===== src/rtl/mem_access_ctrl.sv =====
// Load/store access controller in front of a word-wide Data_Memory: byte/half/word requests,
// read-modify-write for sub-word stores, extended load data. Optional address checking: MEM_ADDR_CHECK_EN.
module mem_access_ctrl #(
   parameter int unsigned MEMORY_DEPTH = 64,
   parameter int unsigned DATA_WIDTH   = 32,
   parameter logic [31:0] BASE_ADDR    = 32'h10010000
) (
   input  logic                  clk,
   input  logic                  reset,
   // Handshake: a request transfers on a rising edge where req_valid_i and req_ready_o are both 1;
   // ready is high only while idle, and request inputs are ignored at every other time.
   input  logic                  req_valid_i,
   output logic                  req_ready_o,
   input  logic                  req_write_i,
   input  logic [1:0]            req_size_i,
   input  logic                  req_unsigned_i,
   input  logic [DATA_WIDTH-1:0] req_addr_i,
   input  logic [DATA_WIDTH-1:0] req_wdata_i,
   output logic                  rsp_valid_o,
   output logic [DATA_WIDTH-1:0] rsp_rdata_o,
   output logic                  rsp_error_o,
   output logic                  mem_we_o,
   output logic [DATA_WIDTH-1:0] mem_addr_o,
   output logic [DATA_WIDTH-1:0] mem_wdata_o,
   input  logic [DATA_WIDTH-1:0] mem_rdata_i,
   output logic [1:0]            dbg_state
);

   typedef enum logic [1:0] {IDLE, RD, WR, RESP} state_t;

   state_t      state, next_state;
   logic        accept;
   logic        req_err;
   logic        lat_write;
   logic [1:0]  lat_size;
   logic        lat_unsigned;
   logic [1:0]  lat_lane;
   logic [31:0] lat_wdata;
   logic [31:0] rd_word;
   logic [7:0]  byte_sel;
   logic [15:0] half_sel;
   logic [31:0] load_ext;
   logic [31:0] merged;

   assign accept      = req_valid_i && (state == IDLE);
   assign req_ready_o = (state == IDLE);
   assign rsp_valid_o = (state == RESP);
   assign mem_we_o    = (state == WR);
   assign dbg_state   = state;

`ifdef MEM_ADDR_CHECK_EN
   localparam logic [32:0] ADDR_LIMIT = {1'b0, BASE_ADDR} + 33'(4 * MEMORY_DEPTH);

   always_comb begin
      req_err = 1'b0;
      if (req_addr_i < BASE_ADDR)                       req_err = 1'b1;
      if ({1'b0, req_addr_i} >= ADDR_LIMIT)             req_err = 1'b1;
      if (req_size_i == 2'b01 && req_addr_i[0])         req_err = 1'b1;
      if (req_size_i == 2'b10 && req_addr_i[1:0] != 0)  req_err = 1'b1;
      if (req_size_i == 2'b11)                          req_err = 1'b1;
   end
`else
   assign req_err = 1'b0;
`endif

   always_ff @(posedge clk or posedge reset) begin
      if (reset) state <= IDLE;
      else       state <= next_state;
   end

   always_comb begin
      next_state = state;
      case (state)
         IDLE: begin
            if (accept) begin
               if (req_err)           next_state = RESP;
               else if (!req_write_i) next_state = RD;
               else if (req_size_i[1]) next_state = WR;
               else                   next_state = RD;
            end
         end
         RD:      next_state = lat_write ? WR : RESP;
         WR:      next_state = RESP;
         RESP:    next_state = IDLE;
         default: next_state = IDLE;
      endcase
   end

   // Lane select and extension of the word arriving during RD.
   always_comb begin
      byte_sel = mem_rdata_i[{lat_lane, 3'b000} +: 8];
      half_sel = mem_rdata_i[{lat_lane[1], 4'b0000} +: 16];
      load_ext = mem_rdata_i;
      case (lat_size)
         2'b00:   load_ext = {{24{~lat_unsigned & byte_sel[7]}}, byte_sel};
         2'b01:   load_ext = {{16{~lat_unsigned & half_sel[15]}}, half_sel};
         default: load_ext = mem_rdata_i;
      endcase
   end

   // Sub-word stores patch the captured word; word stores (size 1x) send the data unchanged.
   always_comb begin
      merged = rd_word;
      case (lat_size)
         2'b00:   merged[{lat_lane, 3'b000} +: 8]     = lat_wdata[7:0];
         2'b01:   merged[{lat_lane[1], 4'b0000} +: 16] = lat_wdata[15:0];
         default: merged = lat_wdata;
      endcase
      mem_wdata_o = (state == WR) ? merged : '0;
   end

   always_ff @(posedge clk or posedge reset) begin
      if (reset) begin
         lat_write    <= 1'b0;
         lat_size     <= 2'b00;
         lat_unsigned <= 1'b0;
         lat_lane     <= 2'b00;
         lat_wdata    <= '0;
         mem_addr_o   <= '0;
         rd_word      <= '0;
         rsp_rdata_o  <= '0;
         rsp_error_o  <= 1'b0;
      end else begin
         if (accept) begin
            lat_write    <= req_write_i;
            lat_size     <= req_size_i;
            lat_unsigned <= req_unsigned_i;
            lat_lane     <= req_addr_i[1:0];
            lat_wdata    <= req_wdata_i;
            mem_addr_o   <= {req_addr_i[31:2], 2'b00};
         end
         if (state == RD) rd_word <= mem_rdata_i;
         // Only a load leaving RD enters RESP with data; everything else clears it.
         rsp_rdata_o <= (state == RD && !lat_write) ? load_ext : '0;
         rsp_error_o <= accept & req_err;
      end
   end

endmodule


===== config.mk =====
export PLATFORM = ihp-sg13g2
export DESIGN_NAME = mem_access_ctrl
export DESIGN_NICKNAME = d
export VERILOG_FILES = /design/src/rtl/mem_access_ctrl.sv
export SDC_FILE = /design/constraint.sdc
export NUM_CORES = 1
export LEC_CHECK = 0
export ABC_AREA = 0
export BUFFER_PORTS_ARGS = -buffer_cell sg13g2_buf_1
export CORE_UTILIZATION = 36
export CTS_CLUSTER_DIAMETER = 80
export DETAILED_ROUTE_END_ITERATION = 16
export GPL_TIMING_DRIVEN = 1
export SLEW_MARGIN = 0
export SYNTH_ARGS = -nofsm -noshare
export SYNTH_HDL_FRONTEND = slang
export SYNTH_SLANG_ARGS = --single-unit

===== constraint.sdc =====
create_clock -name clk -period 5.7 [get_ports clk]
set_input_delay 0.285 -clock clk [delete_from_list [all_inputs] [get_ports clk]]
set_output_delay 0.285 -clock clk [all_outputs]
set_load 0.03 [all_outputs]

===== ihp-sg13g2_excerpts/config.mk =====
# Excerpt of ihp-sg13g2/config.mk
# The design's config.mk overrides what is set with ?=.
export DONT_USE_CELLS += \
sg13g2_lgcp_1 \
sg13g2_sighold \
sg13g2_slgcp_1 \
sg13g2_dfrbp_2
export CORE_MARGIN ?= 17.5
export PLACE_DENSITY ?= 0.65
export MIN_ROUTING_LAYER    ?= Metal2
export MAX_ROUTING_LAYER    ?= Metal5

===== ihp-sg13g2_excerpts/tech.lef =====
# Excerpt of ihp-sg13g2/lef/sg13g2_tech.lef
LAYER Metal1
  TYPE ROUTING ;
  DIRECTION HORIZONTAL ;
  PITCH 0.42 ;
  WIDTH 0.16 ;
END Metal1
LAYER Metal2
  TYPE ROUTING ;
  DIRECTION VERTICAL ;
  PITCH 0.48 ;
  WIDTH 0.20 ;
END Metal2
LAYER Metal3
  TYPE ROUTING ;
  DIRECTION HORIZONTAL ;
  PITCH 0.42 ;
  WIDTH 0.20 ;
END Metal3
LAYER Metal4
  TYPE ROUTING ;
  DIRECTION VERTICAL ;
  PITCH 0.48 ;
  WIDTH 0.20 ;
END Metal4
LAYER Metal5
  TYPE ROUTING ;
  DIRECTION HORIZONTAL ;
  PITCH 0.42 ;
  WIDTH 0.20 ;
END Metal5
# Excerpt of ihp-sg13g2/lef/sg13g2_stdcell.lef
SITE CoreSite
  CLASS CORE ;
  SIZE 0.48 BY 3.78 ;
END CoreSite

===== ihp-sg13g2_excerpts/setRC.tcl =====
# Excerpt of ihp-sg13g2/setRC.tcl
# kohm/um and pF/um, for estimates until the routed wires are extracted.
set_layer_rc -layer Metal2 -resistance 2.53519E-03 -capacitance 1.69121E-04
set_layer_rc -layer Metal3 -resistance 1.54329E-03 -capacitance 1.82832E-04
set_layer_rc -layer Metal4 -resistance 6.31424E-04 -capacitance 1.66454E-04
set_layer_rc -layer Metal5 -resistance 6.84051E-04 -capacitance 8.57431E-05
set_wire_rc -signal -resistance 2.07259E-03 -capacitance 1.73072E-04
set_wire_rc -clock -resistance 2.48603E-03 -capacitance 1.44812E-04

===== ihp-sg13g2_excerpts/cells.lib =====
/* Excerpt of the cell library that the flow read, with its values unchanged. Cells: for some kinds
   of gate, the type with the most total area after synthesis (run 1). It also covers part of the
   worst setup path after layout (run 1). Some of that path's arcs have their delay table, in full.
   Everything else is left out. */
/* ihp-sg13g2/lib/sg13g2_stdcell_typ_1p20V_25C.lib */
library (sg13g2_stdcell_typ_1p20V_25C) {
  delay_model : table_lookup;
  capacitive_load_unit (1,pf);
  leakage_power_unit : "1pW";
  time_unit : "1ns";
  voltage_unit : "1V";
  input_threshold_pct_fall : 50;
  input_threshold_pct_rise : 50;
  nom_temperature : 25;
  nom_voltage : 1.2;
  output_threshold_pct_fall : 50;
  output_threshold_pct_rise : 50;
  slew_lower_threshold_pct_fall : 20;
  slew_lower_threshold_pct_rise : 20;
  slew_upper_threshold_pct_fall : 80;
  slew_upper_threshold_pct_rise : 80;
  operating_conditions (sg13g2_stdcell_typ_1p20V_25C) {
    process : 1;
    temperature : 25;
    voltage : 1.2;
  }
  lu_table_template (TIMING_DELAY_7x7ds1) {
    variable_1 : input_net_transition;
    variable_2 : total_output_net_capacitance;
  }
  cell (sg13g2_a21oi_1) {
    area : 9.072;
    cell_leakage_power : 114.477;
    pin (Y) {
      direction : "output";
      function : "!((A1*A2)+B1)";
      timing () {
        related_pin : "A2";
        timing_sense : negative_unate;
        timing_type : combinational;
        cell_fall (TIMING_DELAY_7x7ds1) {
          index_1 ("0.0186, 0.0966, 0.174, 0.3294, 0.6408, 1.263, 2.5074");
          index_2 ("0.001, 0.0234, 0.039, 0.0648, 0.108, 0.18, 0.3");
          values ( \
            "0.0437264, 0.138243, 0.202253, 0.307777, 0.484323, 0.777835, 1.26719", \
            "0.0725252, 0.175583, 0.240124, 0.345771, 0.522307, 0.816419, 1.30523", \
            "0.0914559, 0.207923, 0.275062, 0.381905, 0.558629, 0.85247, 1.34211", \
            "0.117786, 0.261257, 0.336195, 0.449849, 0.629933, 0.924408, 1.41415", \
            "0.153592, 0.344823, 0.436272, 0.566693, 0.762833, 1.06775, 1.55973", \
            "0.200996, 0.46861, 0.587389, 0.752247, 0.983912, 1.32493, 1.84301", \
            "0.265774, 0.637842, 0.805929, 1.027, 1.32473, 1.73945, 2.33171" \
          );
        }
      }
    }
    pin (A1) {
      direction : "input";
      capacitance : 0.00301392;
    }
    pin (A2) {
      direction : "input";
      capacitance : 0.00304949;
    }
    pin (B1) {
      direction : "input";
      capacitance : 0.00287829;
    }
  }
  cell (sg13g2_and3_1) {
    area : 12.7008;
    pin (X) {
      direction : "output";
      function : "(A*B*C)";
      timing () {
        related_pin : "C";
        timing_sense : positive_unate;
        timing_type : combinational;
        cell_fall (TIMING_DELAY_7x7ds1) {
          index_1 ("0.0186, 0.0966, 0.174, 0.3294, 0.6408, 1.263, 2.5074");
          index_2 ("0.001, 0.0234, 0.039, 0.0648, 0.108, 0.18, 0.3");
          values ( \
            "0.0691248, 0.127808, 0.163167, 0.220994, 0.317289, 0.477243, 0.743771", \
            "0.107598, 0.167, 0.202496, 0.260353, 0.356611, 0.516647, 0.782975", \
            "0.133672, 0.194448, 0.230026, 0.287952, 0.384342, 0.544417, 0.810937", \
            "0.171955, 0.236009, 0.271603, 0.329525, 0.425936, 0.586035, 0.852555", \
            "0.224921, 0.29634, 0.33174, 0.389874, 0.486123, 0.646142, 0.912649", \
            "0.289271, 0.372907, 0.411, 0.468294, 0.564599, 0.724253, 0.990121", \
            "0.369636, 0.471019, 0.512221, 0.572568, 0.667637, 0.828499, 1.09372" \
          );
        }
      }
    }
    pin (A) {
      direction : "input";
      capacitance : 0.00253572;
    }
    pin (B) {
      direction : "input";
      capacitance : 0.00251441;
    }
    pin (C) {
      direction : "input";
      capacitance : 0.00252248;
    }
  }
  cell (sg13g2_dfrbpq_1) {
    area : 48.9888;
    cell_leakage_power : 510.516;
    pin (Q) {
      direction : "output";
      function : "IQ";
    }
    pin (CLK) {
      direction : "input";
      capacitance : 0.00276968;
    }
    pin (D) {
      direction : "input";
      capacitance : 0.00141962;
    }
    pin (RESET_B) {
      direction : "input";
      capacitance : 0.00508666;
    }
    ff (IQ,IQN) {
      clear : "RESET_B'";
      clocked_on : "CLK";
      next_state : "D";
    }
  }
  cell (sg13g2_mux2_1) {
    area : 18.144;
    cell_leakage_power : 246.339;
    pin (X) {
      direction : "output";
      function : "(!S*A0)+(S*A1)";
    }
    pin (A0) {
      direction : "input";
      capacitance : 0.00278055;
    }
    pin (A1) {
      direction : "input";
      capacitance : 0.00288461;
    }
    pin (S) {
      direction : "input";
      capacitance : 0.00505031;
    }
  }
  cell (sg13g2_nand2_1) {
    area : 7.2576;
    cell_leakage_power : 81.2456;
    pin (Y) {
      direction : "output";
      function : "!(A*B)";
    }
    pin (A) {
      direction : "input";
      capacitance : 0.00288593;
    }
    pin (B) {
      direction : "input";
      capacitance : 0.00297812;
    }
  }
  cell (sg13g2_o21ai_1) {
    area : 9.072;
    cell_leakage_power : 126.64;
    pin (Y) {
      direction : "output";
      function : "!((A1+A2)*B1)";
      timing () {
        related_pin : "A1";
        timing_sense : negative_unate;
        timing_type : combinational;
        cell_rise (TIMING_DELAY_7x7ds1) {
          index_1 ("0.0186, 0.0966, 0.174, 0.3294, 0.6408, 1.263, 2.5074");
          index_2 ("0.001, 0.0234, 0.039, 0.0648, 0.108, 0.18, 0.3");
          values ( \
            "0.0668415, 0.223627, 0.330984, 0.508018, 0.804765, 1.29807, 2.12143", \
            "0.0953483, 0.256032, 0.363672, 0.540956, 0.837477, 1.33134, 2.15476", \
            "0.113884, 0.283765, 0.391799, 0.569293, 0.86581, 1.36012, 2.18272", \
            "0.14018, 0.334521, 0.447091, 0.626565, 0.923634, 1.41808, 2.24234", \
            "0.177062, 0.419033, 0.545726, 0.737104, 1.04045, 1.5361, 2.35958", \
            "0.230108, 0.545586, 0.69841, 0.92049, 1.25197, 1.76604, 2.59242", \
            "0.311662, 0.729801, 0.929623, 1.20332, 1.59581, 2.17108, 3.04503" \
          );
        }
      }
    }
    pin (A1) {
      direction : "input";
      capacitance : 0.00337155;
    }
    pin (A2) {
      direction : "input";
      capacitance : 0.0033406;
    }
    pin (B1) {
      direction : "input";
      capacitance : 0.00320963;
    }
  }
}

# Word-level counts from Yosys, hierarchy flattened
# Cells that the tools add are included.
dict set report totals {
  regBits 134
  in_bits 103
  out_inout_bits 102
  elab_cells 41
}
dict set report classes {
  addsub 2
  n_eq_ne 5
  n_shift 6
  mux 11
  bitwise 3
  reduce_logical 5
}
# operator n
set ops {}
lappend ops {{one-hot mux 32 bit (2 select lines)} 2}
lappend ops {{bitwise mux 32 bit} 2}
lappend ops {{two-way mux 32 bit} 2}
lappend ops {{variable shift 16 x 7 -> 32 bit (first input constant)} 1}
lappend ops {{variable shift 8 x 7 -> 32 bit (first input constant)} 1}
lappend ops {{variable part select 16 x 7 -> 32 bit} 1}
lappend ops {{variable part select 32 x 6 -> 16 bit} 1}
lappend ops {{variable part select 32 x 6 -> 8 bit} 1}
lappend ops {{variable part select 8 x 7 -> 32 bit} 1}
lappend ops {{negator 5 -> 7 bit} 2}
lappend ops {{one-hot mux 2 bit (4 select lines)} 1}
lappend ops {{two-way mux 2 bit} 3}
lappend ops {{== test 2 x 1 -> 1 bit (second input constant)} 2}
lappend ops {{== test 2 bit (second input constant)} 2}
lappend ops {{zero test 2 bit} 2}
lappend ops {{bitwise AND 1 bit} 2}
lappend ops {{logical AND 1 bit} 2}
lappend ops {{inequality test 2 x 1 -> 1 bit (second input constant)} 1}
lappend ops {{zero test 1 bit} 1}
lappend ops {{two-way mux 1 bit} 1}
lappend ops {{NOT 1 bit} 1}

# Logic depth before layout (Yosys ltp)
# Gate-level depths: netlist (run 1).
dict set report depth {
  word_depth 5
  ltp_mapped 8
  depth_no_buf 4
}

# Worst setup path after synthesis (run 1)
# No wires, ideal clock.
dict set report synth_timing {
  path_type {flip-flop to output port}
  from {register lat_size[0]}
  to {output port mem_wdata_o[0]}
  arrival_ps 963
  t_required_ps 5415
  slack_ps 4452
  path_stages_with_launch 9
  n_path_buf 4
  path_cell_list {dfrbpq_1 -> buf_8 -> nand2b_2 -> buf_8 -> a21o_1 -> buf_4 -> buf_16 -> nand2_1 -> a21oi_1}
}
dict set report synth_via {
  elab_chain_len 3
  elab_cells_between_ends 4
  cone_classes {1 x eq/ne; 2 x mux; 1 x reduce/logical}
}
# item line_no
set synth_rtl {}
lappend synth_rtl {{from (decl)} 35} ;# logic [1:0] lat_size;
lappend synth_rtl {{from (signal assigned)} 126} ;# lat_size <= req_size_i;
lappend synth_rtl {{== test 2 x 1 -> 1 bit / zero test 2 bit (equally long branches)} 104} ;# case (lat_size)
lappend synth_rtl {{one-hot mux 32 bit (2 select lines) (*)} 104}
lappend synth_rtl {{two-way mux 32 bit (*)} 109} ;# mem_wdata_o = (state == WR) ? merged : '0;
lappend synth_rtl {{to (decl)} 24} ;# output logic [DATA_WIDTH-1:0] mem_wdata_o,
# Every way passes the cells marked *; elsewhere a longest branch is shown, timed or not.

# Worst setup path in the final report (run 1)
dict set report layout_timing {
  from {register lat_lane[0]}
  to {output port mem_wdata_o[22]}
}
dict set report layout_via {
  elab_chain_len 5
  elab_cells_between_ends 6
  cone_classes {1 x add/sub; 2 x shift; 3 x mux}
}
# item line_no
set layout_rtl {}
lappend layout_rtl {{from (decl)} 37} ;# logic [1:0] lat_lane;
lappend layout_rtl {{from (signal assigned)} 128} ;# lat_lane <= req_addr_i[1:0];
lappend layout_rtl {{negator 5 -> 7 bit (*)} 105} ;# 2'b00: merged[{lat_lane, 3'b000} +: 8] = lat_wdata[7:0];
lappend layout_rtl {{variable part select 8 x 7 -> 32 bit / variable shift 8 x 7 -> 32 bit (equally long branches)} 105}
lappend layout_rtl {{bitwise mux 32 bit (*)} 105}
lappend layout_rtl {{one-hot mux 32 bit (2 select lines) (*)} 104}
lappend layout_rtl {{two-way mux 32 bit (*)} 109}
# Marked as above.

# Use of the excerpt's cells after synthesis (run 1)
# cell_type n total_area_um2
set synth_cell_usage {}
lappend synth_cell_usage {dfrbpq_1 134 6564.5}
lappend synth_cell_usage {mux2_1 110 1995.8}
lappend synth_cell_usage {a21oi_1 71 644.1}
lappend synth_cell_usage {o21ai_1 35 317.5}
lappend synth_cell_usage {nand2_1 34 246.8}
lappend synth_cell_usage {and3_1 9 114.3}
lappend synth_cell_usage {{other types (21)} 187 1972.5}
lappend synth_cell_usage {{all cells} 580 11855.6}

# Cell delays on the worst setup path of the routed design (run 1)
# Loads are pin plus wire capacitance. Wire resistance can move a delay away from a plain table lookup.
dict set report layout_path_start {
  path_type {flip-flop to output port}
  launch_clock_arrival_ns 0.3670
}
# cell_type pins edges input_wire_delay_ns input_slew_ns fanout load_pF cell_delay_ns
set layout_arcs {}
lappend layout_arcs {dfrbpq_1 CLK->Q rise->rise 0.0000 0.0236 8 0.0454 0.2845}
lappend layout_arcs {nand2b_2 B->Y rise->fall 0.0011 0.1887 7 0.0339 0.1690}
lappend layout_arcs {buf_1 A->X fall->fall 0.0003 0.1419 6 0.0247 0.1574}
lappend layout_arcs {buf_1 A->X fall->fall 0.0002 0.0835 8 0.0284 0.1473}
lappend layout_arcs {and3_1 C->X fall->fall 0.0002 0.0940 1 0.0035 0.1129}
lappend layout_arcs {o21ai_1 A1->Y fall->rise 0.0000 0.0253 1 0.0126 0.1505}
lappend layout_arcs {a21oi_1 A2->Y rise->fall 0.0002 0.1580 1 0.0028 0.0968}
lappend layout_arcs {buf_1 A->X fall->fall 0.0000 0.0616 1 0.0370 0.1566}
dict set report layout_capture {
  arrival_ns 1.6450
  t_required_ns 5.4150
  slack_ns 3.7700
}

==> run summary, run 1 <==
The overall via count from detail_route is roughly 5.2k. In the routed design, unresolved DRC markers number 0. In this run the cell area measured after placement is about 0.013 mm^2. The count of cells in the finished layout, fillers not included, comes to about 860. Yosys instantiated no cell more often than sg13g2_dfrbpq_1.

The share of post-route cells with drive strength above 1 is 6.53%. The residual antenna-violating net count after detailed routing came out at 0. The repair_antennas step left the layout with diodes totalling 0. In this run the critical register-to-register path is captured at mem_addr_o[15]$_DFFE_PP0P_.

The origin of the worst setup path is lat_lane[0]$_DFFE_PP0P_. After synthesis, flip-flops and latches occupy between 50% and 60% of the total area. The actual slew at the worst max-slew pin is between 200 and 300 ps.

The row count is 47. Across the VDD grid, the largest voltage drop is 3.08 mV. The cell type with the highest aggregate area in the netlist is sg13g2_dfrbpq_1. In the post-synthesis netlist, the biggest area contributors are sg13g2_dfrbpq_1, sg13g2_mux2_1, sg13g2_a21oi_1.

The internal power component is ~3.3 mW. The number of failing setup endpoints in the final timing report is 0. The initial core utilization is between 30 and 40%.

The synthesized netlist contains 27 unique library cells. In this run the standard cell core region covers about 0.032 mm^2. The power share of the sequential group is 43.5%.

The maximum clock skew at final layout is between 7 and 8 ps. In this run the critical register-to-register path is launched from dbg_state[1]$_DFFE_PP0P_. The final cell utilization of the core is approximately 46%.

The depth of the worst register-to-register path came out at 7. The power per standard cell area is approximately 320 mW/mm^2. The TritonCTS clock tree is done. The area growth from synthesis to layout is 23.9%. The worst hold path class is primary input to flip-flop. The combined area of all synthesized cells is about 0.012 mm^2. Summed over all cells, the static leakage comes to approximately 1200 nW.

The post-synthesis sequential element count came out at ~130. The signal arrival time at the worst endpoint came out at 1640 ps. roughly 210 I/O pins were placed. After synthesis, the most frequently instantiated cells are sg13g2_dfrbpq_1, sg13g2_mux2_1, sg13g2_a21oi_1.

The total half-perimeter wirelength after legalization and detailed placement came out at between 20000 and 25000 um. The remaining max-slew budget at the tightest pin came out at between 90% and 100%. The final critical-path share of the clock period came out at approximately a third. The number of max-fanout violations in the final report is 1. The routed design has about 30000 um of wire. The average cell area after synthesis came out at between 20 and 25 um^2. The hold violation count in the final report came out at 0. The critical path required time is ~5400 ps. The power consumption is roughly 4.7 mW. The average via count per standard cell is 6.06. Summed over all failing endpoints, the final setup total negative slack is 0 ps. Counting tap cells, the placed design contains a total of roughly 800 instances. The number of max-cap violations came out at 0.

Dividing the detail-routed wire length by the instance count gives between 30 and 40 um. The maximum level of the CTS H-tree came out at 5. The worst setup path is launched from a flip-flop. Once routing completed, OpenROAD measured the worst setup slack at roughly 3800 ps.

The global-route congestion overflow total is 0. The number of clock sinks is around 130. The via count of the first global-routing pass came out at between 5k and 6k. The highest clock rate is roughly 0.52 GHz. The largest net degree at the start of global routing came out at 17.

For this design the total switching power over the nets is 1.41 mW. The internal reg-to-reg setup slack is approximately 4000 ps. The width of the die came out at between 200 and 250 um. The clock latency of the later-clocked register in the worst-skew pair is between 300 and 400 ps. The flow ran to the end, but the final reports show violations. The worst setup slack after placement is a little under 4000 ps. The synthesized instance count is between 500 and 600. The net switching share of the total power is a little under a third. The initial antenna violation count is 0. Setup repair after global routing left no endpoint under its margin. The final reports fail on fanout limit. The quantity of I/O buffers inserted on ports came out at approximately 200. The critical path endpoint is mem_wdata_o[22]. The final instance area came out at 0.0147 mm^2. The number of max-slew violations in the final report came out at 0. The clock tree root driver cell is sg13g2_buf_8. The highest fanout seen on the critical path came out at 8. Hold repair after CTS inserted 0 buffers. The maximum number of buffers from clock root to sink is 3. The critical path is of the flip-flop to primary output type.

The final weighted congestion in routability-driven placement is approximately 0.54. After clock tree synthesis, the repair step resized 0 gates. After the first detailed-routing iteration, the DRC count stood at ~250. Clock-pin slew was measured on the worst setup and hold paths at roughly 20 ps.

The share of power burned in the clock network is 25.2%. In this run, the combinational gates consume a little under a third of the power. The well tap count came out at 0. The first global-routing pass estimated 43300 um of wire. After synthesis, the largest area contributor takes up 55.4% of total cell area. The die outline height came out at about 220 um. After clock tree synthesis, the setup repair step added 0 buffers. The flip-flop cell with the highest count after synthesis is sg13g2_dfrbpq_1. The clock period could shrink to slightly below 2000 ps. The floorplan step defined a die boundary enclosing 0.0469 mm^2.

The pre-antenna-repair detailed-routing pass consisted of 4 iterations. STA classifies the critical path endpoint as a primary output. The number of synthesis warnings came out at 1. The final-stage net count came out at ~960. Final hold analysis gives a worst-case slack of about 100 ps. The all-layer global routing usage is under 10%. The TritonCTS buffer count came out at 49.
==> area by class of cell <==
cell class / count / area, um^2
tie: 3 / 21.8
multi-input combinational: 369 / 4460
clock inverter: 6 / 32.7
inverter: 20 / 109
sequential: 134 / 6560
timing repair buffer: 276 / 2000
fill: 1899 / 17500
clock buffer: 49 / 1500
==> registers in the layout, indices dropped and copies added (netlist names) <==
signal,flops
rd_word,32
mem_addr_o,30
lat_unsigned,1
lat_size,2
lat_write,1
lat_wdata,32
dbg_state,2
lat_lane,2
rsp_rdata_o,32
==> critical path, stage by stage (launching register included) <==
cell             delay (ps)
sg13g2_dfrbpq_1         280
sg13g2_nand2b_2         170
sg13g2_buf_1            160
sg13g2_buf_1            150
sg13g2_and3_1           110
sg13g2_o21ai_1          150
sg13g2_a21oi_1          100
sg13g2_buf_1            160
==> cell families after synthesis <==
family / Yosys count / synth area share [%]
DFF: 134 / 55.4
buffers and inverters: 76 / 6.95
AOI/OAI and AO/OA: 161 / 13.4
other: 1 / 0.0612
and+or+nand+nor: 98 / 7.36
muxes: 110 / 16.8
==> cell usage in the layout, fill, tap and decap left out <==
cell type / synthesis / routed
sg13g2_and3_1: 9 / 9
sg13g2_a21o_1: 10 / 10
sg13g2_nor2b_1: 16 / 16
sg13g2_a21oi_1: 71 / 71
sg13g2_or2_1: 2 / 2
sg13g2_a21oi_2: 4 / 4
sg13g2_buf_16: 1 / 16
sg13g2_nand2_1: 34 / 34
sg13g2_buf_1: 16 / 276
sg13g2_buf_8: 10 / 33
sg13g2_nand2b_2: 1 / 1
sg13g2_nand3_1: 4 / 4
sg13g2_nor3_1: 8 / 8
sg13g2_o21ai_1: 35 / 35
sg13g2_and2_1: 14 / 14
sg13g2_nor2b_2: 1 / 1
sg13g2_nor2_1: 3 / 3
sg13g2_nand2b_1: 4 / 4
sg13g2_mux2_1: 110 / 110
sg13g2_dfrbpq_1: 134 / 134
sg13g2_a22oi_1: 41 / 41
sg13g2_tielo: 1 / 3
sg13g2_nor3_2: 1 / 1
sg13g2_nand4_1: 1 / 1
sg13g2_inv_1: 20 / 26
==> worst min path at each step <==
| stage | slack [ps] | end | from | depth (start not counted) |
|---|---|---|---|---|
| 2_1_floorplan | 300 | rd_word[16]$_DFFE_PP0P_ | rd_word[16]$_DFFE_PP0P_ | 1 |
| 3_3_place_gp | 310 | mem_addr_o[11]$_DFFE_PP0P_ | mem_addr_o[11]$_DFFE_PP0P_ | 1 |
| 3_5_place_dp | 310 | mem_addr_o[16]$_DFFE_PP0P_ | mem_addr_o[16]$_DFFE_PP0P_ | 1 |
| 4_1_cts | 80 | mem_addr_o[16]$_DFFE_PP0P_ | req_addr_i[16] | 2 |
| 5_1_grt | 70 | mem_addr_o[16]$_DFFE_PP0P_ | req_addr_i[16] | 2 |
| 6_report | 100 | mem_addr_o[29]$_DFFE_PP0P_ | req_addr_i[29] | 2 |
==> power by group through the flow <==
stage                     clock, mW  combinational, mW  sequential [mW]
after global placement            0               1.45             2.04
after floorplan                   0               1.03             2.13
after CTS                      1.19               1.47             2.04
after global routing           1.24               1.58             2.08
final                          1.18               1.46             2.03
after detailed placement          0               1.46             2.04
==> per-layer routing <==
layer | vias up | global-route usage (%) | routed length, um
Metal1 | 2705 | - | -
Metal2 | 2391 | 20.5 | 15200
Metal5 | - | 0 | 0
Metal3 | 94 | 13.4 | 13500
Metal4 | 0 | 0 | 677
No activity file was read; power rests on OpenSTA's default activity.
==> inputs of run 2 (changes only) <==
==> constraint.sdc (replaced) <==
create_clock -name clk -period 1.65 [get_ports clk]
set_input_delay 0.0825 -clock clk [delete_from_list [all_inputs] [get_ports clk]]
set_output_delay 0.0825 -clock clk [all_outputs]
set_load 0.03 [all_outputs]
==> run 2 against run 1 <==
  * Utilization up 5.6 points
  * Final area up 12%
  * Clock-buffer cell count unchanged
  * Flip-flop and latch count unchanged
  * Die area unchanged
  * Register-to-register slack worse by 3600 ps
  * Largest power group unchanged
  * Clock skew down 0.64 ps
  * Sequential share of layout area down 4.8 points
  * Final cell count up 13%
  * The run still ends with fanout limit unresolved
  * Via count up 14%
  * Combinational power rose to 3.7 times the previous value
  * Sequential power rose to 3.5 times the previous value
==> run summary, run 2 (synthesis results as in run 1) <==
The TritonCTS buffer count is 49 (unchanged). The number of clock sinks came to 134 (unchanged). Setup repair after global routing left no endpoint under its margin. The library cell used most frequently in the layout, excluding fill and tap cells, is sg13g2_buf_1. The total half-perimeter wirelength after legalization and detailed placement came out at 24300 um (+3.3%). The root buffer cell chosen for the clock tree is sg13g2_buf_8.

The clock-pin slew on the worst setup and hold paths is 30 ps (about the same). The power share of the sequential group came to 42.6% (-0.9 points). In the layout the commonest cells are sg13g2_buf_1, sg13g2_dfrbpq_1, sg13g2_mux2_1, sg13g2_dlygate4sd3_1, sg13g2_a21oi_1. In this run the worst setup path begins at lat_lane[0]$_DFFE_PP0P_. The relative area change from synthesis to final layout came out at 39.1%. Traced cell by cell, the critical path runs through nand2b_2 -> buf_1 -> and3_1 -> o21ai_1 -> a21oi_1 -> buf_1. The worst vdd rail ir drop came out at 23.0 mV (+650%). The remaining design rule violation count came out at 0 (unchanged). The largest individual stage delay along the critical path comes from the cell sg13g2_dfrbpq_2.

The summed negative setup slack over all endpoints is 0 ps (unchanged). The number of max-fanout violations in the final report came to 1 (unchanged). The maximum level of the CTS H-tree came out at 5 (unchanged). The worst setup path is of the flip-flop to primary output kind. The highest fanout seen on the critical path is 8 (unchanged).

The number of detailed-routing iterations run before antenna repair came out at 4 (unchanged). The worst setup path is launched from a flip-flop. The antenna diode instance count came out at 0 (unchanged). TritonCTS built the clock tree. The wire length on Metal2 came to 16800 um (+11%). The power consumption is 16.6 mW (+250%).

The quantity of I/O buffers inserted on ports is 201 (unchanged). The well tap count is 0 (unchanged). The row count was 47 (unchanged). The detailed router's first-iteration violation count came out at 409 (+67%).

The reported net switching power is 5.04 mW (+260%). The all-layer global routing usage came out at 9.06% (+0.77 points). In the finished design, the share of the clock period the worst path needs comes to roughly 94%. The width of the die came out at 216 um (unchanged). The number of failing setup endpoints in the final timing report is 0 (unchanged). The category of the worst setup path capture point is a primary output.

The largest net degree at the start of global routing is 17 (unchanged). The residual antenna-violating net count after detailed routing is 0 (unchanged). The final-stage net count is 1071 (+12%).

The worst hold slack after final layout came out at 25.0 ps (-78.2 ps). The final worst-path setup slack is 93.6 ps (-3680 ps). The placeable core region came out at 0.0321 mm^2 (unchanged).

The static power due to leakage came to 1120 nW (-5.5%). The via count of the first global-routing pass came to 6266 (+11%). The clock latency of the later-clocked register in the worst-skew pair came out at 370 ps (about the same). The share of power burned in the clock network is 24.7% (-0.5 points). In this run the worst hold path is classified as primary input to flip-flop. The critical path required time came out at 1570 ps (-3840 ps).

The share of post-route cells with drive strength above 1 came out at 9.47% (+2.9 points). The largest registers in the layout are lat_wdata x32, rd_word x32, rsp_rdata_o x32. The worst register-to-register path begins at dbg_state[1]$_DFFE_PP0P_. The wire length of the first global-routing pass came out at 47400 um (+9.6%). The actual slew at the worst max-slew pin is 266 ps (+15.1 ps). The time the final worst path needs with I/O delays and setup is roughly 1600 ps. The initial antenna violation count is 0 (unchanged). The number of max-slew violations in the final report came out at 0 (unchanged). The internal power component is 11.6 mW (+250%). The worst hold path begins at mem_rdata_i[15]. The highest clock rate is ~0.64 GHz. The initial core utilization came out at 36.9% (unchanged). The power per standard cell area came out at 1010 mW/mm^2 (+220%). The average via count per standard cell came to 6.07 (+0.23%). The worst setup slack after placement is 283 ps (-3630 ps). The full die area came to 0.0469 mm^2 (unchanged). The largest stage delay on the critical path came out at 240 ps (-40 ps).

Grouping stages by cell kind, the critical path spends the most delay in buffers and inverters. The number of max-cap violations came to 0 (unchanged). The remaining max-slew budget at the tightest pin is 89.4% (-0.60 points).

The count of boundary I/O pins is 205 (unchanged). The run finished, with violations left. The wire length on Metal3 came to 14000 um (+4.2%). The most numerous cell type found on the critical path is sg13g2_buf_1.

The detail-routed net length per standard cell is 33.0 um (-3.7%). The combined buffer and inverter count along the critical path was 2 (-1). The final wirelength is 32100 um (+9.2%).

The die outline height is 216 um (unchanged). The overall via count from detail_route came to 5900 (+14%). The final weighted congestion in routability-driven placement came to 0.542 (-0.59%). The net switching share of the total power is 30.4% (+0.16 points). The maximum clock skew at final layout is 6.97 ps (-0.636 ps). The routed wire length on Metal4 came out at 1180 um (+74%). The checks that failed: fanout limit. The signal arrival time at the worst endpoint came to 1470 ps (-170 ps). The global-route congestion overflow total came out at 0 (unchanged).

The part of the total power dissipated in combinational logic is 32.6% (+1.3 points). The maximum number of buffers from clock root to sink came to 3 (unchanged). The hold violation count in the final report is 0 (unchanged).
run 2: cell types whose count changed in the layout (fill, tap and decap cells not counted), sizes merged:
cell | previous run | this run
buf | 325 | 345
dlygate4sd3 | 0 | 95
run 2: final timing paths:
| check | end | slack (ps) | depth (start not counted) |
|---|---|---|---|
| setup / recovery | mem_wdata_o[19] | 90 | 6 |
| hold / removal | rd_word[15]$_DFFE_PP0P_ | 30 | 2 |
| setup reg to reg | mem_addr_o[11]$_DFFE_PP0P_ | 350 | 5 |
| hold reg to reg | mem_addr_o[13]$_DFFE_PP0P_ | 310 | 1 |
| max in group asynchronous | rsp_rdata_o[10]$_DFF_PP0_ | 1110 | 4 |
| min in group asynchronous | mem_addr_o[31]$_DFFE_PP0P_ | 150 | 3 |
run 2: routing by layer:
metal   share of wire [%]  global-route usage (%)  up-vias
Metal1                  -                       -     2924
Metal2                 53                    23.1     2813
Metal3                 44                    14.0      163
Metal4                3.7                   0.131        0
Metal5                  0                       0        -
run 2: through the flow:
step,instance area (um^2),std cells,util (%)
finish,16500,972,51.3
global route,16500,972,51.3
CTS,16400,971,51.1
detailed placement,13300,817,41.4
global placement,13300,817,41.4
floorplan,11900,582,-
run 2: what timing repair did:
item | CTS | global route
hold buffers | 95 | 0
setup buffers | 4 | 1
resized for setup | 0 | 22
endpoints found under the hold margin | 105 | 0
setup endpoints to repair | 5 | 26
pin swaps | 0 | 2
run 2: cell type report:
class / instances / area [um^2]
clock buffer: 49 / 1500
multi-input combinational: 369 / 4470
sequential: 134 / 6570
fill: 1744 / 15700
clock inverter: 6 / 32.7
tie: 3 / 21.8
timing repair buffer: 391 / 3780
inverter: 20 / 111
run 2: power by group through the flow:
stage               clock network, mW  logic, mW  registers (mW)
finish                           4.10       5.42            7.08
global route                     4.29       5.86            7.22
CTS                              4.12       5.31            7.08
detailed placement                  0       5.13            7.10
global placement                    0       5.10            7.10
floorplan                           0       3.57            7.33
==> inputs of run 3 (changes only) <==
==> constraint.sdc (replaced) <==
create_clock -name clk -period 1.69 [get_ports clk]
set_input_delay 0.0845 -clock clk [delete_from_list [all_inputs] [get_ports clk]]
set_output_delay 0.0845 -clock clk [all_outputs]
set_load 0.03 [all_outputs]
==> run 3 against run 2 <==
  * The flow still finishes with violations (fanout limit)
  * Flip-flop and latch count unchanged
  * Utilization down 0.073 points
  * Wire length down 2.5%
  * Combinational power decreased by 3%
  * Clock-buffer cell count unchanged
  * Sequential power down 3.1%
  * First-iteration DRC count down 27%
  * Via count fell by 2.5%
  * Sequential share of layout area is essentially flat
  * Total power down 3.1%
  * Final area shrank 0.14%
==> run summary, run 3 (synthesis results as in run 1) <==
The run finished, with violations left. The final reports fail on fanout limit. The power per standard cell area is 977 mW/mm^2 (-2.9%). The final wirelength is 31200 um (-2.5%). The reported net switching power came out at 4.86 mW (-3.5%). In this run the critical register-to-register path is launched from lat_size[0]$_DFFE_PP0P_. The global-route congestion overflow total came out at 0 (unchanged). The detail-routed net length per standard cell came to 32.3 um (-2.0%). The number of setup buffers added after CTS is 0 (-4). The number of fill cells in the layout came out at 1732 (-0.69%). The number of cells in the finished layout apart from fillers came out at 967 (-0.51%). TritonCTS built the clock tree. The initial antenna violation count was 0 (unchanged).

The quantity of I/O buffers inserted on ports is 201 (unchanged). The internal power component came out at 11.2 mW (-2.8%). The total half-perimeter wirelength after legalization and detailed placement is 23600 um (-2.9%).

The maximum clock skew at final layout is 14.1 ps (+7.09 ps). The antenna diode instance count came to 0 (unchanged). The clock latency of the later-clocked register in the worst-skew pair is 380 ps (about the same). The critical path startpoint category is a flip-flop. The full die area came to 0.0469 mm^2 (unchanged). Leaving out fill and tap cells, the most frequent cell in the layout is sg13g2_buf_1. The largest net degree at the start of global routing came out at 17 (unchanged). Clock tree synthesis selected as its root buffer the cell sg13g2_buf_8. The final-stage net count came to 1066 (-0.47%).

The via count of the first global-routing pass is 6139 (-2.0%). The number of failing setup endpoints in the final timing report is 0 (unchanged). The power share of the sequential group came out at 42.6% (about the same). The number of max-slew violations in the final report came out at 0 (unchanged). The width of the die came to 216 um (unchanged). The startpoint-to-endpoint class of the critical path is flip-flop to primary output. The TritonCTS buffer count came out at 49 (unchanged).

The path with the worst hold slack has its endpoint at rd_word[25]$_DFFE_PP0P_. The number of max-fanout violations in the final report came out at 1 (unchanged). The highest clock rate is about 0.63 GHz. The count of boundary I/O pins is 205 (unchanged). The wire length of the first global-routing pass was 46900 um (-1.2%). The critical path required time came to 1610 ps (+40 ps). The maximum number of buffers from clock root to sink is 3 (unchanged). The share of post-route cells with drive strength above 1 was 9.31% (-0.16 points).

The placeable core region came to 0.0321 mm^2 (unchanged). The remaining design rule violation count is 0 (unchanged). The worst hold path begins at mem_rdata_i[25]. The residual antenna-violating net count after detailed routing came out at 0 (unchanged). The final cell utilization of the core was 51.2% (-0.073 points). The worst vdd rail ir drop was 9.59 mV (-58%). The row count is 47 (unchanged). The depth of the worst register-to-register path is 7 (+2). The highest fanout seen on the critical path came out at 8 (unchanged). The all-layer global routing usage is 8.93% (-0.13 points).

The part of the total power dissipated in combinational logic is 32.6% (about the same). The signal arrival time at the worst endpoint came to 1500 ps (+30 ps). The cell depth of the worst min-delay path is 2 (unchanged). The origin of the worst setup path is lat_size[0]$_DFFE_PP0P_. For the finished layout, the period the worst path requires is 1580 ps.

The worst register-to-register path ends at rsp_rdata_o[20]$_DFF_PP0_. The static power due to leakage was 1130 nW (+0.48%). The number of cells after detailed placement came out at 813 (-0.49%). In the layout the commonest cells are sg13g2_buf_1, sg13g2_dfrbpq_1, sg13g2_mux2_1, sg13g2_dlygate4sd3_1, sg13g2_a21oi_1. The actual slew at the worst max-slew pin came out at 329 ps (+63.5 ps). The detailed router's first-iteration violation count was 299 (-27%).

The net switching share of the total power is 30.2% (-0.15 points). The largest registers in the layout are lat_wdata x32, rd_word x32, rsp_rdata_o x32. STA classifies the critical path endpoint as a primary output.

The min-delay analysis places its worst path in the category primary input to flip-flop. The maximum level of the CTS H-tree is 5 (unchanged). The die outline height is 216 um (unchanged). The remaining max-slew budget at the tightest pin came out at 86.9% (-2.5 points). The well tap count is 0 (unchanged). The clock-pin slew on the worst setup and hold paths came out at 20 ps (about the same).

The number of detailed-routing iterations run before antenna repair is 5 (+1). Relative to the synthesized area, the layout overhead comes to 38.9%. The final critical-path share of the clock period is 93.7%. The final weighted congestion in routability-driven placement came out at 0.545 (+0.59%). The number of clock sinks came to 134 (unchanged). The hold violation count in the final report is 0 (unchanged).

The share of power burned in the clock network is 24.8% (about the same). The internal reg-to-reg setup slack came out at 330 ps (-20 ps). The overall via count from detail_route came out at 5751 (-2.5%).

The initial core utilization came out at 36.9% (unchanged). The number of max-cap violations came to 0 (unchanged). The average via count per standard cell is 5.95 (-2.0%).
## run 3: per-stage QoR
step	hold slack (ps)	setup slack (ps)	cell area, um^2	power (mW)	setup TNS (ps)
after floorplan	183	227	11900	10.6	0
after global placement	274	368	13300	11.9	0
after detailed placement	275	351	13300	11.9	0
after CTS	2.36	3.36	16400	16.0	0
after global routing	9.29	-1.89	16500	16.8	-1.89
final	26.2	106	16500	16.1	0
## run 3: area by class of cell
type / count / area, um^2 / area share, %
clock buffer: 49 / 1500 / 9.14
clock inverter: 6 / 32.7 / 0.198
inverter: 20 / 111 / 0.672
multi-input combinational: 369 / 4470 / 27.1
sequential: 134 / 6570 / 39.9
tie: 3 / 21.8 / 0.132
timing repair buffer: 386 / 3760 / 22.8
## run 3: repair_timing
item | CTS | global route
hold buffers | 95 | 4
endpoints found under the hold margin | 107 | 4
setup endpoints to repair | 0 | 24
gates resized for setup | 0 | 20
## run 3: worst max-delay path by stage
stage,depth (start not counted),slack (ps),to
global placement,5,370,lat_lane[0]$_DFFE_PP0P_
finish,7,110,mem_wdata_o[23]
floorplan,1,230,dbg_state[0]$_DFFE_PP0P_
global route,7,-2,mem_wdata_o[23]
CTS,6,3,mem_wdata_o[9]
detailed placement,5,350,lat_lane[0]$_DFFE_PP0P_
## run 3: worst max-delay path, cell delays in order (launching register included)
cell             delay [ps]
sg13g2_dfrbpq_1         190
sg13g2_nand2b_2         140
sg13g2_buf_1            160
sg13g2_buf_1            150
sg13g2_and3_1           140
sg13g2_o21ai_1           80
sg13g2_a21oi_1          110
sg13g2_buf_2            160
## run 3: power by group through the flow
stage | clock network [mW] | registers, mW | logic (mW)
finish | 3.99 | 6.86 | 5.25
detailed placement | 0 | 6.88 | 5.01
global placement | 0 | 6.88 | 4.97
global route | 4.19 | 7.00 | 5.66
CTS | 4.02 | 6.86 | 5.16
floorplan | 0 | 7.15 | 3.48
## run 3: metal layers
metal	GRT usage [%]	up-vias	routed length, um
Metal5	0	-	59
Metal4	0.149	6	1290
Metal3	13.8	185	13600
Metal2	22.8	2637	16300
Metal1	-	2923	-
